**config.mk**
```make
export PLATFORM = asap7
export DESIGN_NAME = dmem_port_arbiter
export DESIGN_NICKNAME = d
export VERILOG_FILES = /design/src/rtl/dmem_port_arbiter.sv
export SDC_FILE = /design/constraint.sdc
export NUM_CORES = 1
export LEC_CHECK = 0
export BUFFER_PORTS_ARGS = -buffer_cell BUFx4_ASAP7_75t_R
export CAP_MARGIN = 25
export CORE_MARGIN = 2
export CORE_UTILIZATION = 45
export CORNER = TC
export DETAILED_ROUTE_END_ITERATION = 10
export GPL_ROUTABILITY_DRIVEN = 0
export GPL_TIMING_DRIVEN = 0
export PLACE_DENSITY = 0.86
export REMOVE_ABC_BUFFERS = 1
export SYNTH_ARGS = -nofsm -noshare
export SYNTH_HDL_FRONTEND = slang
export SYNTH_SLANG_ARGS = --single-unit
```
**constraint.sdc**
```tcl
# times in ps, capacitances in fF
create_clock -name clk -period 270 [get_ports clk]
set_input_delay 0 -clock clk [delete_from_list [all_inputs] [get_ports clk]]
set_output_delay 0 -clock clk [all_outputs]
set_load 0.5 [all_outputs]
```
**src/rtl/dmem_port_arbiter.sv**
```systemverilog
`default_nettype none
// ============================================================================
// Module      : dmem_port_arbiter
// Description : Shares the single data-memory port between N_REQ requesters
//               (0 = GPR X/Y, 1 = accumulator STA/LDA, 2 = stack PUSH/POP,
//               3 = crypto core) using a req/gnt/ack handshake. Round-robin
//               arbitration with an optional fixed-priority override.
// Ports       : clk, rst (async, active-low)
//               req/we/addr/wdata   - requester side (flattened per index)
//               gnt/ack/rdata       - requester responses
//               mem_en/mem_we/mem_addr/mem_wdata/mem_rdata - memory side
//               busy                - arbiter not idle
//               proto_err           - granted requester dropped req early
// Revision    : 1.0 - initial release
// ============================================================================
module dmem_port_arbiter #(
    parameter int N_REQ    = 4,
    parameter int AW       = 9,
    parameter int DW       = 16,
    parameter int RD_LAT   = 1,
    parameter int PRIO_EN  = 1,
    parameter int PRIO_IDX = 2
) (
    input  logic                clk,
    input  logic                rst,
    input  logic [N_REQ-1:0]    req,
    input  logic [N_REQ-1:0]    we,
    input  logic [N_REQ*AW-1:0] addr,
    input  logic [N_REQ*DW-1:0] wdata,
    output logic [N_REQ-1:0]    gnt,
    output logic [N_REQ-1:0]    ack,
    output logic [DW-1:0]       rdata,
    output logic                mem_en,
    output logic                mem_we,
    output logic [AW-1:0]       mem_addr,
    output logic [DW-1:0]       mem_wdata,
    input  logic [DW-1:0]       mem_rdata,
    output logic                busy,
    output logic                proto_err
);

    localparam int IW = (N_REQ > 1) ? $clog2(N_REQ) : 1;
    localparam int CW = $clog2(RD_LAT + 1);

    localparam logic [IW-1:0] c_last_init = IW'(N_REQ - 1);
    localparam logic [IW-1:0] c_prio_idx  = IW'(PRIO_IDX);
    localparam logic [CW-1:0] c_rd_lat    = CW'(RD_LAT);

    typedef enum logic [1:0] {
        S_IDLE  = 2'd0,
        S_ISSUE = 2'd1,
        S_WAIT  = 2'd2,
        S_ACK   = 2'd3
    } state_t;

    state_t          r_state;
    state_t          w_state_nxt;

    logic [IW-1:0]   r_win;       // index of the requester being served
    logic [IW-1:0]   r_last;      // round-robin pointer: last winner
    logic [CW-1:0]   r_cnt;       // read latency counter
    logic            r_drop;      // winner dropped req before completion

    logic [IW-1:0]   w_win_nxt;
    logic [IW-1:0]   w_last_nxt;
    logic [CW-1:0]   w_cnt_nxt;
    logic            w_drop_nxt;
    logic [N_REQ-1:0] w_gnt_nxt;
    logic [N_REQ-1:0] w_ack_nxt;
    logic [DW-1:0]   w_rdata_nxt;
    logic            w_mem_en_nxt;
    logic            w_mem_we_nxt;
    logic [AW-1:0]   w_mem_addr_nxt;
    logic [DW-1:0]   w_mem_wdata_nxt;
    logic            w_busy_nxt;
    logic            w_perr_nxt;

    // ------------------------------------------------------------------
    // Winner selection (only used in IDLE)
    // ------------------------------------------------------------------
    logic [IW-1:0]    w_rr_win;
    logic [IW-1:0]    w_scan_idx;
    logic             w_found;
    logic [IW-1:0]    w_sel;
    logic [N_REQ-1:0] w_sel_oh;
    logic [N_REQ-1:0] w_win_oh;

    always_comb begin
        w_rr_win   = r_last;
        w_found    = 1'b0;
        w_scan_idx = '0;
        // Scan last+1, last+2, ... wrapping, so the last winner is checked last.
        for (int i = 1; i <= N_REQ; i++) begin
            w_scan_idx = IW'((int'(r_last) + i) % N_REQ);
            if (!w_found && req[w_scan_idx]) begin
                w_rr_win = w_scan_idx;
                w_found  = 1'b1;
            end
        end
        if ((PRIO_EN != 0) && req[c_prio_idx]) begin
            w_sel = c_prio_idx;
        end else begin
            w_sel = w_rr_win;
        end
        w_sel_oh        = '0;
        w_sel_oh[w_sel] = 1'b1;
        w_win_oh        = '0;
        w_win_oh[r_win] = 1'b1;
    end

    // ------------------------------------------------------------------
    // Next-state and next-output logic. Every output is the registered
    // version of a *_nxt value, so outputs change only on clock edges.
    // mem_we/mem_addr/mem_wdata double as the latched request fields and
    // hold their value until the next grant.
    // ------------------------------------------------------------------
    always_comb begin
        w_state_nxt     = r_state;
        w_win_nxt       = r_win;
        w_last_nxt      = r_last;
        w_cnt_nxt       = r_cnt;
        w_drop_nxt      = r_drop;
        w_gnt_nxt       = gnt;
        w_ack_nxt       = '0;
        w_rdata_nxt     = rdata;
        w_mem_en_nxt    = 1'b0;
        w_mem_we_nxt    = mem_we;
        w_mem_addr_nxt  = mem_addr;
        w_mem_wdata_nxt = mem_wdata;
        w_perr_nxt      = 1'b0;

        case (r_state)
            S_IDLE: begin
                if (|req) begin
                    w_state_nxt     = S_ISSUE;
                    w_win_nxt       = w_sel;
                    w_last_nxt      = w_sel;
                    w_cnt_nxt       = CW'(1);
                    w_drop_nxt      = 1'b0;
                    w_gnt_nxt       = w_sel_oh;
                    w_mem_en_nxt    = 1'b1;
                    w_mem_we_nxt    = we[w_sel];
                    w_mem_addr_nxt  = addr[int'(w_sel)*AW +: AW];
                    w_mem_wdata_nxt = wdata[int'(w_sel)*DW +: DW];
                end
            end

            S_ISSUE: begin
                w_drop_nxt = r_drop | ~req[r_win];
                if (mem_we) begin
                    w_state_nxt = S_ACK;
                    if (w_drop_nxt) begin
                        w_perr_nxt = 1'b1;
                    end else begin
                        w_ack_nxt = w_win_oh;
                    end
                end else begin
                    w_state_nxt = S_WAIT;
                end
            end

            S_WAIT: begin
                w_drop_nxt = r_drop | ~req[r_win];
                // The counter is 1 in the first WAIT cycle, so this edge is
                // RD_LAT cycles after the strobe: mem_rdata is valid now.
                if (r_cnt == c_rd_lat) begin
                    w_state_nxt = S_ACK;
                    if (w_drop_nxt) begin
                        w_perr_nxt = 1'b1;
                    end else begin
                        w_ack_nxt   = w_win_oh;
                        w_rdata_nxt = mem_rdata;
                    end
                end else begin
                    w_cnt_nxt = r_cnt + CW'(1);
                end
            end

            S_ACK: begin
                w_state_nxt = S_IDLE;
                w_gnt_nxt   = '0;
                w_drop_nxt  = 1'b0;
            end

            default: begin
                w_state_nxt = S_IDLE;
                w_gnt_nxt   = '0;
            end
        endcase

        w_busy_nxt = (w_state_nxt != S_IDLE);
    end

    // ------------------------------------------------------------------
    // State and output registers
    // ------------------------------------------------------------------
    always_ff @(posedge clk or negedge rst) begin
        if (!rst) begin
            r_state   <= S_IDLE;
            r_win     <= '0;
            r_last    <= c_last_init;
            r_cnt     <= '0;
            r_drop    <= 1'b0;
            gnt       <= '0;
            ack       <= '0;
            rdata     <= '0;
            mem_en    <= 1'b0;
            mem_we    <= 1'b0;
            mem_addr  <= '0;
            mem_wdata <= '0;
            busy      <= 1'b0;
            proto_err <= 1'b0;
        end else begin
            r_state   <= w_state_nxt;
            r_win     <= w_win_nxt;
            r_last    <= w_last_nxt;
            r_cnt     <= w_cnt_nxt;
            r_drop    <= w_drop_nxt;
            gnt       <= w_gnt_nxt;
            ack       <= w_ack_nxt;
            rdata     <= w_rdata_nxt;
            mem_en    <= w_mem_en_nxt;
            mem_we    <= w_mem_we_nxt;
            mem_addr  <= w_mem_addr_nxt;
            mem_wdata <= w_mem_wdata_nxt;
            busy      <= w_busy_nxt;
            proto_err <= w_perr_nxt;
        end
    end

endmodule
`default_nettype wire

```
**asap7_excerpts/config.mk**
```make
# Excerpt of asap7/config.mk
# The design's config.mk overrides what is set with ?=.
export DONT_USE_CELLS          = *x1p*_ASAP7* *xp*_ASAP7*
export DONT_USE_CELLS          += SDF* ICG*
export MIN_ROUTING_LAYER       ?= M2
export MIN_CLK_ROUTING_LAYER   ?= M4
export MAX_ROUTING_LAYER       ?= M7
```
**asap7_excerpts/tech.lef**
```lef
# Excerpt of asap7/lef/asap7_tech_1x_201209.lef
LAYER M1
  TYPE ROUTING ;
  DIRECTION VERTICAL ;
  PITCH 0.036 ;
  WIDTH 0.018 ;
END M1
LAYER M2
  TYPE ROUTING ;
  DIRECTION HORIZONTAL ;
  WIDTH 0.018 ;
  PITCH 0.045 0.036 ;
END M2
LAYER M3
  TYPE ROUTING ;
  DIRECTION VERTICAL ;
  PITCH 0.036 ;
  WIDTH 0.018 ;
END M3
LAYER M4
  TYPE ROUTING ;
  DIRECTION HORIZONTAL ;
  PITCH 0.048 ;
  WIDTH 0.024 ;
END M4
LAYER M5
  TYPE ROUTING ;
  DIRECTION VERTICAL ;
  PITCH 0.048 ;
  WIDTH 0.024 ;
END M5
LAYER M6
  TYPE ROUTING ;
  DIRECTION HORIZONTAL ;
  PITCH 0.064 ;
  WIDTH 0.032 ;
END M6
LAYER M7
  TYPE ROUTING ;
  DIRECTION VERTICAL ;
  PITCH 0.064 ;
  WIDTH 0.032 ;
  TYPE ROUTING ;
  DIRECTION VERTICAL ;
END M7
# Excerpt of asap7/lef/asap7sc7p5t_28_R_1x_220121a.lef
SITE asap7sc7p5t
  CLASS CORE ;
  SIZE 0.054 BY 0.270 ;
END asap7sc7p5t
```
**asap7_excerpts/setRC.tcl**
```tcl
# Excerpt of asap7/setRC.tcl
# Resistance in kohm and capacitance in fF, per um of wire. Final timing uses extracted values instead.
set_layer_rc -layer M2 -resistance 4.62311E-02 -capacitance 1.84542E-01
set_layer_rc -layer M3 -resistance 3.63251E-02 -capacitance 1.53955E-01
set_layer_rc -layer M4 -resistance 2.03083E-02 -capacitance 1.89434E-01
set_layer_rc -layer M5 -resistance 1.93005E-02 -capacitance 1.71593E-01
set_layer_rc -layer M6 -resistance 1.18619E-02 -capacitance 1.76146E-01
set_layer_rc -layer M7 -resistance 1.25311E-02 -capacitance 1.47030E-01
set_wire_rc -signal -resistance 3.23151E-02 -capacitance 1.73323E-01
set_wire_rc -clock -resistance 5.13971E-02 -capacitance 1.44549E-01
```
**asap7_excerpts/cells.lib**
```liberty
/* Parts of the Liberty data used for synthesis and timing (excerpt, values as in the source). It
   holds, for a selection of cell families, the type with the most instances after synthesis of run
   1. It also covers part of the worst setup path after synthesis of run 1. Delay tables are given
   for some arcs of that path. Of an arc's conditions, only those that set its delay on the path are
   kept. All files have the units and conditions of the first. Other cells, attributes and tables
   are omitted. */
/* asap7/lib/NLDM/asap7sc7p5t_INVBUF_RVT_TT_nldm_220122.lib.gz */
library (asap7sc7p5t_INVBUF_RVT_TT_nldm_211120) {
  delay_model : table_lookup;
  capacitive_load_unit (1,ff);
  leakage_power_unit : "1pW";
  time_unit : "1ps";
  voltage_unit : "1V";
  nom_temperature : 25;
  nom_voltage : 0.7;
  operating_conditions (PVT_0P7V_25C) {
    process : 1;
    temperature : 25;
    voltage : 0.7;
  }
  lu_table_template (delay_template_7x7_x1) {
    variable_1 : input_net_transition;
    variable_2 : total_output_net_capacitance;
  }
  cell (BUFx2_ASAP7_75t_R) {
    area : 0.0729;
    pin (Y) {
      direction : output;
      function : "A";
      timing () {
        related_pin : "A";
        timing_sense : positive_unate;
        timing_type : combinational;
        cell_fall (delay_template_7x7_x1) {
          index_1 ("5, 10, 20, 40, 80, 160, 320");
          index_2 ("1.44, 2.88, 5.76, 11.52, 23.04, 46.08, 92.16");
          values ( \
            "18.469, 21.5177, 26.7805, 36.4587, 55.2937, 92.8053, 167.651", \
            "20.1543, 23.2247, 28.4881, 38.1668, 57.0363, 94.5265, 169.396", \
            "23.8343, 26.8191, 32.0155, 41.7962, 60.6564, 98.2173, 173.081", \
            "30.2713, 33.4216, 38.7057, 48.4234, 67.1997, 104.667, 179.54", \
            "39.1506, 42.5447, 48.1008, 57.9234, 76.8625, 114.324, 189.127", \
            "51.4428, 55.2048, 61.1634, 71.2342, 90.1515, 127.804, 202.553", \
            "67.8243, 72.1925, 78.8022, 89.4095, 108.375, 145.638, 220.33" \
          );
        }
      }
    }
    pin (A) {
      direction : input;
      capacitance : 0.534279;
    }
  }
  cell (INVx1_ASAP7_75t_R) {
    area : 0.04374;
    leakage_power () {
      value : 51.1588;
    }
    pin (Y) {
      direction : output;
      function : "!A";
    }
    pin (A) {
      direction : input;
      capacitance : 0.619928;
    }
  }
}
/* asap7/lib/NLDM/asap7sc7p5t_OA_RVT_TT_nldm_211120.lib.gz */
library (asap7sc7p5t_OA_RVT_TT_nldm_211120) {
  lu_table_template (delay_template_7x7_x1) {
    variable_1 : input_net_transition;
    variable_2 : total_output_net_capacitance;
  }
  cell (OA221x2_ASAP7_75t_R) {
    area : 0.23328;
    pin (Y) {
      direction : output;
      function : "(A1 * B1 * C) + (A1 * B2 * C) + (A2 * B1 * C) + (A2 * B2 * C)";
      timing () {
        related_pin : "B1";
        timing_sense : positive_unate;
        timing_type : combinational;
        when : "(A1 * !A2 * !B2 * C)";
        cell_fall (delay_template_7x7_x1) {
          index_1 ("5, 10, 20, 40, 80, 160, 320");
          index_2 ("1.44, 2.88, 5.76, 11.52, 23.04, 46.08, 92.16");
          values ( \
            "31.5443, 35.4774, 41.7781, 52.4282, 71.8467, 109.559, 184.588", \
            "32.7378, 36.6704, 42.9699, 53.6173, 73.0392, 110.753, 185.783", \
            "35.1417, 39.0721, 45.3702, 56.0212, 75.4491, 113.166, 188.201", \
            "40.1817, 44.1067, 50.4052, 61.0523, 80.4962, 118.218, 193.25", \
            "48.7407, 52.843, 59.3097, 70.1348, 89.6654, 127.396, 202.447", \
            "62.0456, 66.4436, 73.2683, 84.4269, 104.164, 142.11, 217.111", \
            "82.2508, 87.1217, 94.5012, 106.067, 126.237, 164.199, 239.471" \
          );
        }
      }
    }
    pin (A1) {
      direction : input;
      capacitance : 0.866054;
    }
    pin (A2) {
      direction : input;
      capacitance : 0.928107;
    }
    pin (B1) {
      direction : input;
      capacitance : 0.847594;
    }
    pin (B2) {
      direction : input;
      capacitance : 0.912555;
    }
    pin (C) {
      direction : input;
      capacitance : 0.898124;
    }
  }
}
/* asap7/lib/NLDM/asap7sc7p5t_SEQ_RVT_TT_nldm_220123.lib */
library (asap7sc7p5t_SEQ_RVT_TT_nldm_220123) {
  cell (DFFASRHQNx1_ASAP7_75t_R) {
    area : 0.37908;
    leakage_power () {
      value : 288.555;
    }
    pin (QN) {
      direction : output;
      function : "IQN";
    }
    pin (CLK) {
      direction : input;
      capacitance : 0.462899;
    }
    pin (D) {
      direction : input;
      capacitance : 0.561679;
    }
    pin (RESETN) {
      direction : input;
      capacitance : 0.73979;
    }
    pin (SETN) {
      direction : input;
      capacitance : 1.07945;
    }
    ff (IQN,IQNN) {
      clear : "!SETN";
      clocked_on : "CLK";
      next_state : "!D";
      preset : "!RESETN";
    }
  }
}
/* asap7/lib/NLDM/asap7sc7p5t_SIMPLE_RVT_TT_nldm_211120.lib.gz */
library (asap7sc7p5t_SIMPLE_RVT_TT_nldm_211120) {
  lu_table_template (delay_template_7x7_x1) {
    variable_1 : input_net_transition;
    variable_2 : total_output_net_capacitance;
  }
  cell (AND2x2_ASAP7_75t_R) {
    area : 0.08748;
    leakage_power () {
      value : 149.786;
    }
    pin (Y) {
      direction : output;
      function : "(A * B)";
    }
    pin (A) {
      direction : input;
      capacitance : 0.483326;
    }
    pin (B) {
      direction : input;
      capacitance : 0.526322;
    }
  }
  cell (MAJx2_ASAP7_75t_R) {
    area : 0.13122;
    pin (Y) {
      direction : output;
      function : "(A * B) + (A * C) + (B * C)";
      timing () {
        related_pin : "B";
        timing_sense : positive_unate;
        timing_type : combinational;
        when : "(A * !C)";
        cell_fall (delay_template_7x7_x1) {
          index_1 ("5, 10, 20, 40, 80, 160, 320");
          index_2 ("1.44, 2.88, 5.76, 11.52, 23.04, 46.08, 92.16");
          values ( \
            "28.8012, 32.3722, 38.2304, 48.3597, 67.5584, 105.135, 180.115", \
            "30.0262, 33.5623, 39.4097, 49.5988, 68.7422, 106.355, 181.335", \
            "32.8872, 36.4411, 42.274, 52.4747, 71.6122, 109.257, 184.234", \
            "39.22, 42.7396, 48.5656, 58.7827, 77.9206, 115.553, 190.526", \
            "49.059, 52.7693, 58.7839, 69.1633, 88.3922, 126.053, 201.016", \
            "62.7724, 66.7788, 72.9713, 83.4995, 102.873, 140.833, 215.784", \
            "81.632, 86.1535, 92.906, 103.718, 123.07, 160.8, 236.176" \
          );
        }
      }
    }
    pin (A) {
      direction : input;
      capacitance : 0.597618;
    }
    pin (B) {
      direction : input;
      capacitance : 1.12771;
    }
    pin (C) {
      direction : input;
      capacitance : 0.95901;
    }
  }
  cell (NAND2x1_ASAP7_75t_R) {
    area : 0.08748;
    leakage_power () {
      value : 91.2355;
    }
    pin (Y) {
      direction : output;
      function : "(!A) + (!B)";
    }
    pin (A) {
      direction : input;
      capacitance : 0.990183;
    }
    pin (B) {
      direction : input;
      capacitance : 0.990331;
    }
  }
}
```
* Word level (Yosys, flattened, before mapping)
Cells that the tools add are included.
** Storage, ports and cells
- Register bits :: 61
- Input bits :: 126
- Output and inout bits :: 53
** Cells by class
- Add/subtract/negate cells :: 5
- Multipliers :: 1
- $lt $le $gt $ge :: 8
- Equal/unequal tests :: 4
- Shifts and indexed selects :: 2
- Muxes and demuxes :: 45
- Bitwise operators :: 3
- Reductions and logical operators :: 18
** Operator list (number)
- $shiftx A64 B7 Y16 :: 1
- $shiftx A36 B7 Y9 :: 1
- $mux W1 :: 20
- $lt A2 B3 Y1 const B :: 6
- $mux W4 :: 4
- $pmux W4 S2 :: 2
- $mux W2 :: 7
- $bmux W1 S2 :: 6
- $pmux W2 S4 :: 1
- $mul A2 B4 Y6 const B :: 1
- $reduce_and A2 Y1 :: 3
- $reduce_bool A2 Y1 :: 3
- $logic_and A1 B1 Y1 :: 5
- $add A2 B1 Y2 const B :: 2
- $add A2 B2 Y2 const B :: 2
- $demux W1 S2 :: 2
- $eq A2 B2 Y1 const B :: 2
- $ge A2 B1 Y1 const B :: 2
- $pmux W1 S2 :: 2
- $reduce_or A4 Y1 :: 1
- $logic_not A1 Y1 :: 3
- $pmux W1 S3 :: 1
- $reduce_and A3 Y1 :: 1
- $eq A2 B1 Y1 const B :: 1
- 6 further kinds :: 7

* Logic depth before layout (Yosys ltp)
Gate-level depths: netlist of run 1.
- Depth in word-level cells :: 20
- Mapped depth :: 9

* Worst setup path before layout of run 1
No wires, ideal clock.
- Path kind :: reg2reg
- Start point :: register r_last[1]
- End point :: register mem_addr[8]
- Arrival time :: 260.6 ps
- Setup slack :: -19.1 ps
- Stages on the path, launching flop included :: 8
- Buffers on the path :: 3
- Clock period less this slack :: 289.1 ps
- Cell sequence :: DFFASRHQNx1 > BUFx2 > MAJx2 > OA221x2 > BUFx2 > BUFx2 > OA211x2 > AOI221x1
** Between the ends
- Word-level cells in the longest chain between the ends :: 16
- Elaborated cells on any way between the ends :: 28
** RTL lines
- start, declared :: RTL line 60 : logic [IW-1:0] r_last;
- start signal, assigned :: RTL line 201 : r_last <= c_last_init;
- start signal, assigned :: RTL line 216 : r_last <= w_last_nxt;
- $add A2 B1 Y2 :: RTL line 94 : w_scan_idx = IW'((int'(r_last) + i) % N_REQ);
- $bmux W1 S2 :: RTL line 95 : if (!w_found && req[w_scan_idx]) begin
- $mux W1 (implied by the code) :: RTL line 95
- $mux W1 :: RTL line 95
- $logic_not A1 Y1 :: RTL line 95
- $logic_and A1 B1 Y1 :: RTL line 95
- $mux W1 :: RTL line 95
- $logic_not A1 Y1 :: RTL line 95
- $logic_and A1 B1 Y1 :: RTL line 95
- $mux W1 :: RTL line 95
- $logic_not A1 Y1 :: RTL line 95
- $logic_and A1 B1 Y1 :: RTL line 95
- $mux W2 (*) :: RTL line 95
- $mux W2 (*) :: RTL line 100 : if ((PRIO_EN != 0) && req[c_prio_idx]) begin
- $mul A2 B4 Y6 (*) :: RTL line 143 : w_mem_addr_nxt = addr[int'(w_sel)*AW +: AW];
- $shiftx A36 B7 Y9 (*) :: RTL line 143
- end signal, assigned :: RTL line 224 : mem_addr <= w_mem_addr_nxt;
- end, declared :: RTL line 35 : output logic [AW-1:0] mem_addr,
Mark *: on every way between the ends. The rest lies on a longest branch, timed or not. The select of a mux whose other input is x is not followed.
A chain may end at the register's enable or synchronous reset.

* Final worst setup path of run 1
- Start point :: register r_last[1]
- End point :: register mem_wdata[7]
** Between the ends
- Word-level cells in the longest chain between the ends :: 15
- Elaborated cells on any way between the ends :: 27
** RTL lines
- $add A2 B1 Y2 :: RTL line 94
- $bmux W1 S2 :: RTL line 95
- $mux W1 (implied by the code) :: RTL line 95
- $mux W1 :: RTL line 95
- $logic_not A1 Y1 :: RTL line 95
- $logic_and A1 B1 Y1 :: RTL line 95
- $mux W1 :: RTL line 95
- $logic_not A1 Y1 :: RTL line 95
- $logic_and A1 B1 Y1 :: RTL line 95
- $mux W1 :: RTL line 95
- $logic_not A1 Y1 :: RTL line 95
- $logic_and A1 B1 Y1 :: RTL line 95
- $mux W2 (*) :: RTL line 95
- $mux W2 (*) :: RTL line 100
- $shiftx A64 B7 Y16 (*) :: RTL line 144 : w_mem_wdata_nxt = wdata[int'(w_sel)*DW +: DW];
- end signal, assigned :: RTL line 225 : mem_wdata <= w_mem_wdata_nxt;
- end, declared :: RTL line 36 : output logic [DW-1:0] mem_wdata,
Marks and branches as above.

* The excerpt's cells in the synthesized netlist of run 1
** Instances and area
- INVx1 :: number 79, area of all instances 3.455 um2
- DFFASRHQNx1 :: number 61, area of all instances 23.124 um2
- NAND2x1 :: number 36, area of all instances 3.149 um2
- AND2x2 :: number 28, area of all instances 2.449 um2
- BUFx2 :: number 22, area of all instances 1.604 um2
- OA221x2 :: number 1, area of all instances 0.233 um2
- MAJx2 :: number 1, area of all instances 0.131 um2
- types not in the excerpt (24) :: number 151, area of all instances 17.656 um2
- total :: number 379, area of all instances 51.803 um2

* Cell delays on the worst setup path before layout of run 1
No wires, ideal clock.
** Start of the path
- Path kind :: reg2reg
- Clock arrival at the launching flip-flop :: 0.0 ps
** Arc by arc
- DFFASRHQNx1 :: pins CLK -> QN, edges rise -> fall, input transition 0.0 ps, load capacitance 0.53 fF, arc delay 49.1 ps, output arrival 49.1 ps
- BUFx2 :: pins A -> Y, edges fall -> fall, input transition 19.5 ps, load capacitance 5.28 fF, arc delay 31.0 ps, output arrival 80.1 ps
- MAJx2 :: pins B -> Y, edges fall -> fall, input transition 22.2 ps, load capacitance 1.46 fF, arc delay 33.6 ps, output arrival 113.7 ps
- OA221x2 :: pins B1 -> Y, edges fall -> fall, input transition 12.4 ps, load capacitance 2.14 fF, arc delay 35.2 ps, output arrival 148.9 ps
- BUFx2 :: pins A -> Y, edges fall -> fall, input transition 16.1 ps, load capacitance 5.38 fF, arc delay 30.0 ps, output arrival 178.9 ps
- BUFx2 :: pins A -> Y, edges fall -> fall, input transition 22.5 ps, load capacitance 5.54 fF, arc delay 32.4 ps, output arrival 211.3 ps
- OA211x2 :: pins A2 -> Y, edges fall -> fall, input transition 23.1 ps, load capacitance 0.87 fF, arc delay 35.3 ps, output arrival 246.6 ps
- AOI221x1 :: pins C -> Y, edges fall -> rise, input transition 13.6 ps, load capacitance 0.56 fF, arc delay 14.0 ps, output arrival 260.6 ps
** At the end point
- Arrival time :: 260.6 ps
- Required time :: 241.5 ps
- Setup slack :: -19.1 ps

==> results of run 1 <==
## synth_stat cells (2+ instances only)
cell,instances
DFFASRHQNx1,61
AO32x1,2
NOR2x1,3
AO222x2,13
AOI21x1,3
BUFx2,22
AOI221x1,13
OR3x1,4
NAND2x1,36
OA211x2,18
AND2x2,28
OR4x1,2
INVx1,79
OA21x2,17
OR2x2,15
BUFx6f,2
AND3x1,5
AO21x1,28
OAI21x1,16
## layout make-up
| cell class | instances | area (um^2) | share of cell area [%] |
|---|---|---|---|
| timing repair buffer | 356 | 32.9 | 35.9 |
| multi-input combinational | 223 | 25.3 | 27.6 |
| sequential | 61 | 23.1 | 25.2 |
| inverter | 81 | 3.63 | 3.96 |
| tie | 61 | 2.67 | 2.91 |
| tap | 78 | 2.27 | 2.48 |
| clock buffer | 14 | 1.65 | 1.80 |
| clock inverter | 2 | 0.160 | 0.175 |
## timing repair
action / 4_1_cts / 5_1_grt
pin swaps: 23 / 11
setup buffers: 34 / 4
hold buffers: 131 / 7
endpoints found under the setup margin: 50 / 43
resized for setup: 12 / 5
endpoints found under the hold margin: 104 / 7
gates cloned: 11 / 1
## metal layers
metal	up-vias	wire [um]	GRT usage [%]
M1	2049	-	-
M2	2904	587	20.6
M3	517	976	21.8
M4	133	310	6.00
M5	4	157	4.57
M6	0	0	0
M7	-	0	0
## worst register-to-register path: stages (launching register included)
cell,delay [ps]
DFFASRHQNx1,66
BUFx3,28
BUFx6f,18
AND3x1,19
OA211x2,43
AND2x6,32
OA211x2,40
AOI221x1,16
## sequential cells by signal (all words and copies together) (netlist names), 2 cells and up
name,count
gnt,4
ack,4
r_last,2
r_win,2
r_state,2
mem_addr,9
rdata,16
mem_wdata,16
## cells by family after synthesis
group	after synthesis	share of synthesized area, %
AND/OR/NAND/NOR	95	16.3
buffers and inverters	106	10.8
flip-flops	61	44.6
XOR/XNOR	1	0.310
other	1	0.0844
AO/OA/AOI/OAI	114	27.6
adder cells (fa/ha/maj)	1	0.253
## where the power goes
| group | leakage, nW | total, mW | internal, mW | switching, mW |
|---|---|---|---|---|
| sequential | 10.8 | 0.514 | 0.440 | 0.0742 |
| clock | 2.24 | 0.212 | 0.113 | 0.0989 |
| combinational | 62.8 | 1.01 | 0.579 | 0.429 |
| total | 75.8 | 1.73 | 1.13 | 0.602 |
## worst paths after layout
check,from,endpoint,slack [ps]
max in group asynchronous,rst,rdata[3],134
min in group asynchronous,rst,r_last[0],14
setup reg to reg,r_last[1],mem_wdata[7],-14
hold / removal,we[2],mem_we,3
setup / recovery,r_last[1],mem_wdata[7],-14
hold reg to reg,r_cnt,r_cnt,57
## through the flow
step / setup WS [ps] / setup TNS, ps
global placement: -125 / -4787
finish: -13.7 / -228
CTS: -8.51 / -70.0
floorplan: -83.3 / -3183
global route: -14.5 / -308
detailed placement: -127 / -4774
==> results.ini, run 1 <==
[cells_and_area]
layout_common_cells=BUFx4, BUFx2, INVx1
antenna-diode-count=0
finalNetCount=919
instances_no_fill=876
final_common_cell=BUFx4
fin_util_pct=81.8
fillers=430
area.growth.synth_to_final_pct=76.9
drive_gt1_share_pct=61.0
design_area_um2=91.6

[clock_tree]
cts_buffers=9
cts_buffer_depth=2
cts_tree=done
root_buffer=BUFx4
htree_levels=3
cts.sinks=61
cts.reportedPaths.clkPinSlew_ps=21
insertion_delay_ps=62

[worst_setup_path]
critPathSlowestCell=DFFASRHQNx1
critical_path_depth=7
arrival_ps=324
path_buf_inv=2
worst_path_most_repeated_cell=OA211x2
slowest_delay_ps=66
critPathRequiredTime_ps=311
rr_worst_depth=7
critPathMaxFanout=7
setup.worst_path.start_class=flop
crit_chain=BUFx3, BUFx6f, AND3x1, OA211x2, AND2x6, OA211x2, AOI221x1
worstSetupPathType=flop to flop
end_kind=flop
path_delay_family=compound AO/OA/AOI/OAI gates

[sta]
setup_viol=29
slew_headroom_pct=15.7
timing.final.hold_violations=0
timing.fmax_ghz=3.52
slew_viol_final=0
timing.hold.ws_ps=3.21
fin_worst_skew_ps=4.10
period_share_pct=105
rsz0062_at_grt=true
fin_ws_ps=-13.7
post-route-min-period_ps=284
worst_slew_pin_slew_ps=270

[run_status]
outcome=finished, violations left
violations=negative setup slack

[floorplanning]
die_x_um=14.7
rows=39
io_pins=179
die_h_um=14.7
start_util_pct=46.2
core_um2=112
dieArea_um2=217

[logic_synthesis]
async_reset_ff_share_pct=100
yosysUniqueCellTypes=31
syn_inst=379
synth_area_per_cell_um2=0.137
yosys_most_used_dff=DFFASRHQNx1
yosys.area.top_type=DFFASRHQNx1
syn_area_um2=51.8
synth_top_area_share_pct=44.6
synth_seq_cells=61
synth_warnings=1
synth_area_leaders=DFFASRHQNx1, INVx1, NAND2x1
ys_seq_area_share_pct=44.6

[global_routing]
grt_pass1_wl_um=2930
grt_max_degree=60
grt_pass1_vias=5402
track_usage_pct=10.8
grt-ovfl-total=0

[placement]
post_dp_cell_area_um2=73.2
dp_hpwl_um=1130
dp_cells=672
port-buffer-count=178

[power_and_ir_drop]
p_leak_nw=75.8
ir_drop_mv=9.40
power_mw=1.73
powerDensity_nw_per_um2=18900

[job]
drv_cap=0

[drt]
via_per_inst=6.40
via_count=5607
dr.pass1.iters=4
wirelength_um=2030
ant_nets=0
wl_per_cell_um=2.32
drc=0
first_iter_violations=106

[min_path]
hold_depth=5
holdCritPathClass=primary input to flop

(Power assumes the default switching activity.)
==> inputs of run 2 (changes only) <==
PLACE_DENSITY = 0.79   (was 0.86)
==> run 2 against run 1 <==
Against the previous run:
- the run still ends with negative setup slack unresolved
- via count fell by 0.46%
- flip-flop and latch count unchanged
- fmax grew 1.3%
- first-iteration DRC count grew 33%
- die area did not move
- register-to-register slack improved by 4 ps
- critical path depth down 2
- count of clock-buffer cells in the layout is the same
- wire length fell by 3.5%
- clock power increased by 4%
- clock skew down 0.34 ps
- core utilization decreased by 1.5 points
==> results.ini, run 2 (synthesis gave the netlist of run 1 again) <==
[placement]
port-buffer-count=178  ; unchanged
post-place-ws_ps=-125  ; +2.45 ps
dp_hpwl_um=1140  ; +0.79%
post_dp_cell_area_um2=73.2  ; unchanged
dp_cells=672  ; unchanged

[global_routing]
track_usage_pct=10.7  ; -0.087 points
grt_max_degree=60  ; unchanged
grt_pass1_vias=5427  ; +0.46%
grt_pass1_wl_um=2910  ; -0.72%
grt-ovfl-total=0  ; unchanged

[cells_and_area]
design_area_um2=89.9  ; -1.9%
reg.largest.list=mem_wdata (16), rdata (16), mem_addr (9)
final_common_cell=BUFx4
antenna-diode-count=0  ; unchanged
layout_common_cells=BUFx4, BUFx2, INVx1
area.growth.synth_to_final_pct=73.6
fin_util_pct=80.3  ; -1.5 points
drive_gt1_share_pct=60.2  ; -0.80 points
fillers=465  ; +8.1%
finalNetCount=903  ; -1.7%
instances_no_fill=860  ; -1.8%

[sta]
fin_ws_ps=-10.1  ; +3.67 ps
timing.fmax_ghz=3.57  ; +1.3%
slew_headroom_pct=66.9  ; +51 points
period_share_pct=104  ; -1.4 points
timing.final.hold_violations=0  ; unchanged
setup_viol=30  ; +3.4%
worst_slew_pin_slew_ps=106  ; -164 ps
timing.hold.ws_ps=2.85  ; -0.356 ps
slew_viol_final=0  ; unchanged
post-route-min-period_ps=280  ; -3.67 ps
setup_tns_ps=-178  ; +50.4 ps
fin_worst_skew_ps=3.76  ; -0.340 ps
rsz0062_at_grt=true

[job]
drv_cap=0  ; unchanged

[worst_setup_path]
arrival_ps=338  ; +14 ps
timing.rr.start=r_last[1]
critPathMaxFanout=13  ; +6
rr_worst_depth=5  ; -2
setup.worst_path.start_class=flop
end_kind=flop
worstSetupPathType=flop to flop
r2r-end=mem_wdata[1]
critPathRequiredTime_ps=328  ; +17 ps
r2r_setup_slack_ps=-10  ; +4 ps

[floorplanning]
start_util_pct=46.2  ; unchanged
die_x_um=14.7  ; unchanged
rows=39  ; unchanged
dieArea_um2=217  ; unchanged
io_pins=179  ; unchanged
core_um2=112  ; unchanged
die_h_um=14.7  ; unchanged

[run_status]
outcome=finished, violations left
violations=negative setup slack

[drt]
ant_nets=0  ; unchanged
via_count=5581  ; -0.46%
drc=0  ; unchanged
via_per_inst=6.49  ; +1.4%
dr.pass1.iters=4  ; unchanged
m2Wirelength_um=573  ; -2.4%
first_iter_violations=141  ; +33%
wl_m3_um=879  ; -9.9%
wirelength_um=1960  ; -3.5%
wl_m4_um=389  ; +25%
wl_per_cell_um=2.28  ; -1.8%

[clock_tree]
root_buffer=BUFx4
cts_buffer_depth=2  ; unchanged
cts.reportedPaths.clkPinSlew_ps=21  ; about the same
insertion_delay_ps=61  ; about the same
cts.sinks=61  ; unchanged
cts_tree=done
cts_buffers=9  ; unchanged
htree_levels=3  ; unchanged

[power_and_ir_drop]
clkPwrFrac_pct=13.1  ; +0.9 points
powerDensity_nw_per_um2=18700  ; -1.2%
switching_share_pct=34.5  ; -0.24 points
power.internal_mw=1.10  ; -2.7%
power_frac_seq_pct=30.8  ; +1.1 points
combPwrFrac_pct=56.2  ; -1.9 points
power_mw=1.68  ; -3.1%
ir_drop_mv=9.40  ; about the same
p_leak_nw=73.4  ; -3.1%
p_switching_uw=579  ; -3.7%

[min_path]
whs_endpoint=rdata[14]
hold_start=mem_rdata[14]
hold_depth=4  ; -1
holdCritPathClass=primary input to flop

-- run 2: changes by cell type in the layout (fill, tap and decap cells not counted), moves of 2 or more --
cell / before / now
BUFx2: 140 / 135
BUFx3: 24 / 19
BUFx6f: 13 / 6
BUFx8: 1 / 3
NOR2x2: 4 / 2
-- run 2: per-layer routing --
metal  GRT usage [%]  share of wire (%)  vias up
M6                 0                  0        0
M2              20.3                 29     2893
M5              3.98                5.9        2
M7                 0                  0        -
M3              20.8                 45      573
M1                 -                  -     2015
M4              7.73                 20       98
-- run 2: how the worst max path moves through the flow --
| stage | slack [ps] | end | from |
|---|---|---|---|
| 2_1_floorplan | -83 | mem_addr[6] | r_last[1] |
| 3_3_place_gp | -125 | mem_wdata[4] | r_state[0] |
| 3_5_place_dp | -125 | mem_wdata[4] | r_state[0] |
| 4_1_cts | -5 | mem_wdata[3] | r_last[1] |
| 5_1_grt | -13 | mem_wdata[10] | r_last[1] |
| 6_report | -10 | mem_wdata[1] | r_last[1] |
-- run 2: final cells by class --
type,instances,area [um^2],area share [%]
timing repair buffer,342,31.4,34.9
multi-input combinational,221,24.9,27.7
sequential,61,23.1,25.7
inverter,81,3.63,4.04
tie,61,2.67,2.97
tap,78,2.27,2.53
clock buffer,14,1.75,1.95
clock inverter,2,0.146,0.162
-- run 2: power groups by stage --
stage	logic, mW	clock network [mW]	registers [mW]
6_report	0.944	0.220	0.517
5_1_grt	0.984	0.228	0.523
4_1_cts	0.921	0.220	0.513
3_5_place_dp	0.770	0	0.531
3_3_place_gp	0.756	0	0.529
2_1_floorplan	0.464	0	0.521
-- run 2: repair_timing --
action	CTS	global route
endpoints found under the hold margin	104	5
setup buffers	25	2
pin swaps	14	8
hold buffers	130	5
gates cloned	9	1
endpoints found under the setup margin	50	42
-- run 2: worst max-delay path: stages, from the launching register on --
cell         delay, ps
DFFASRHQNx1         74
MAJx2               49
OA221x2             57
AND2x2              32
AO21x1              24
AO222x2             39
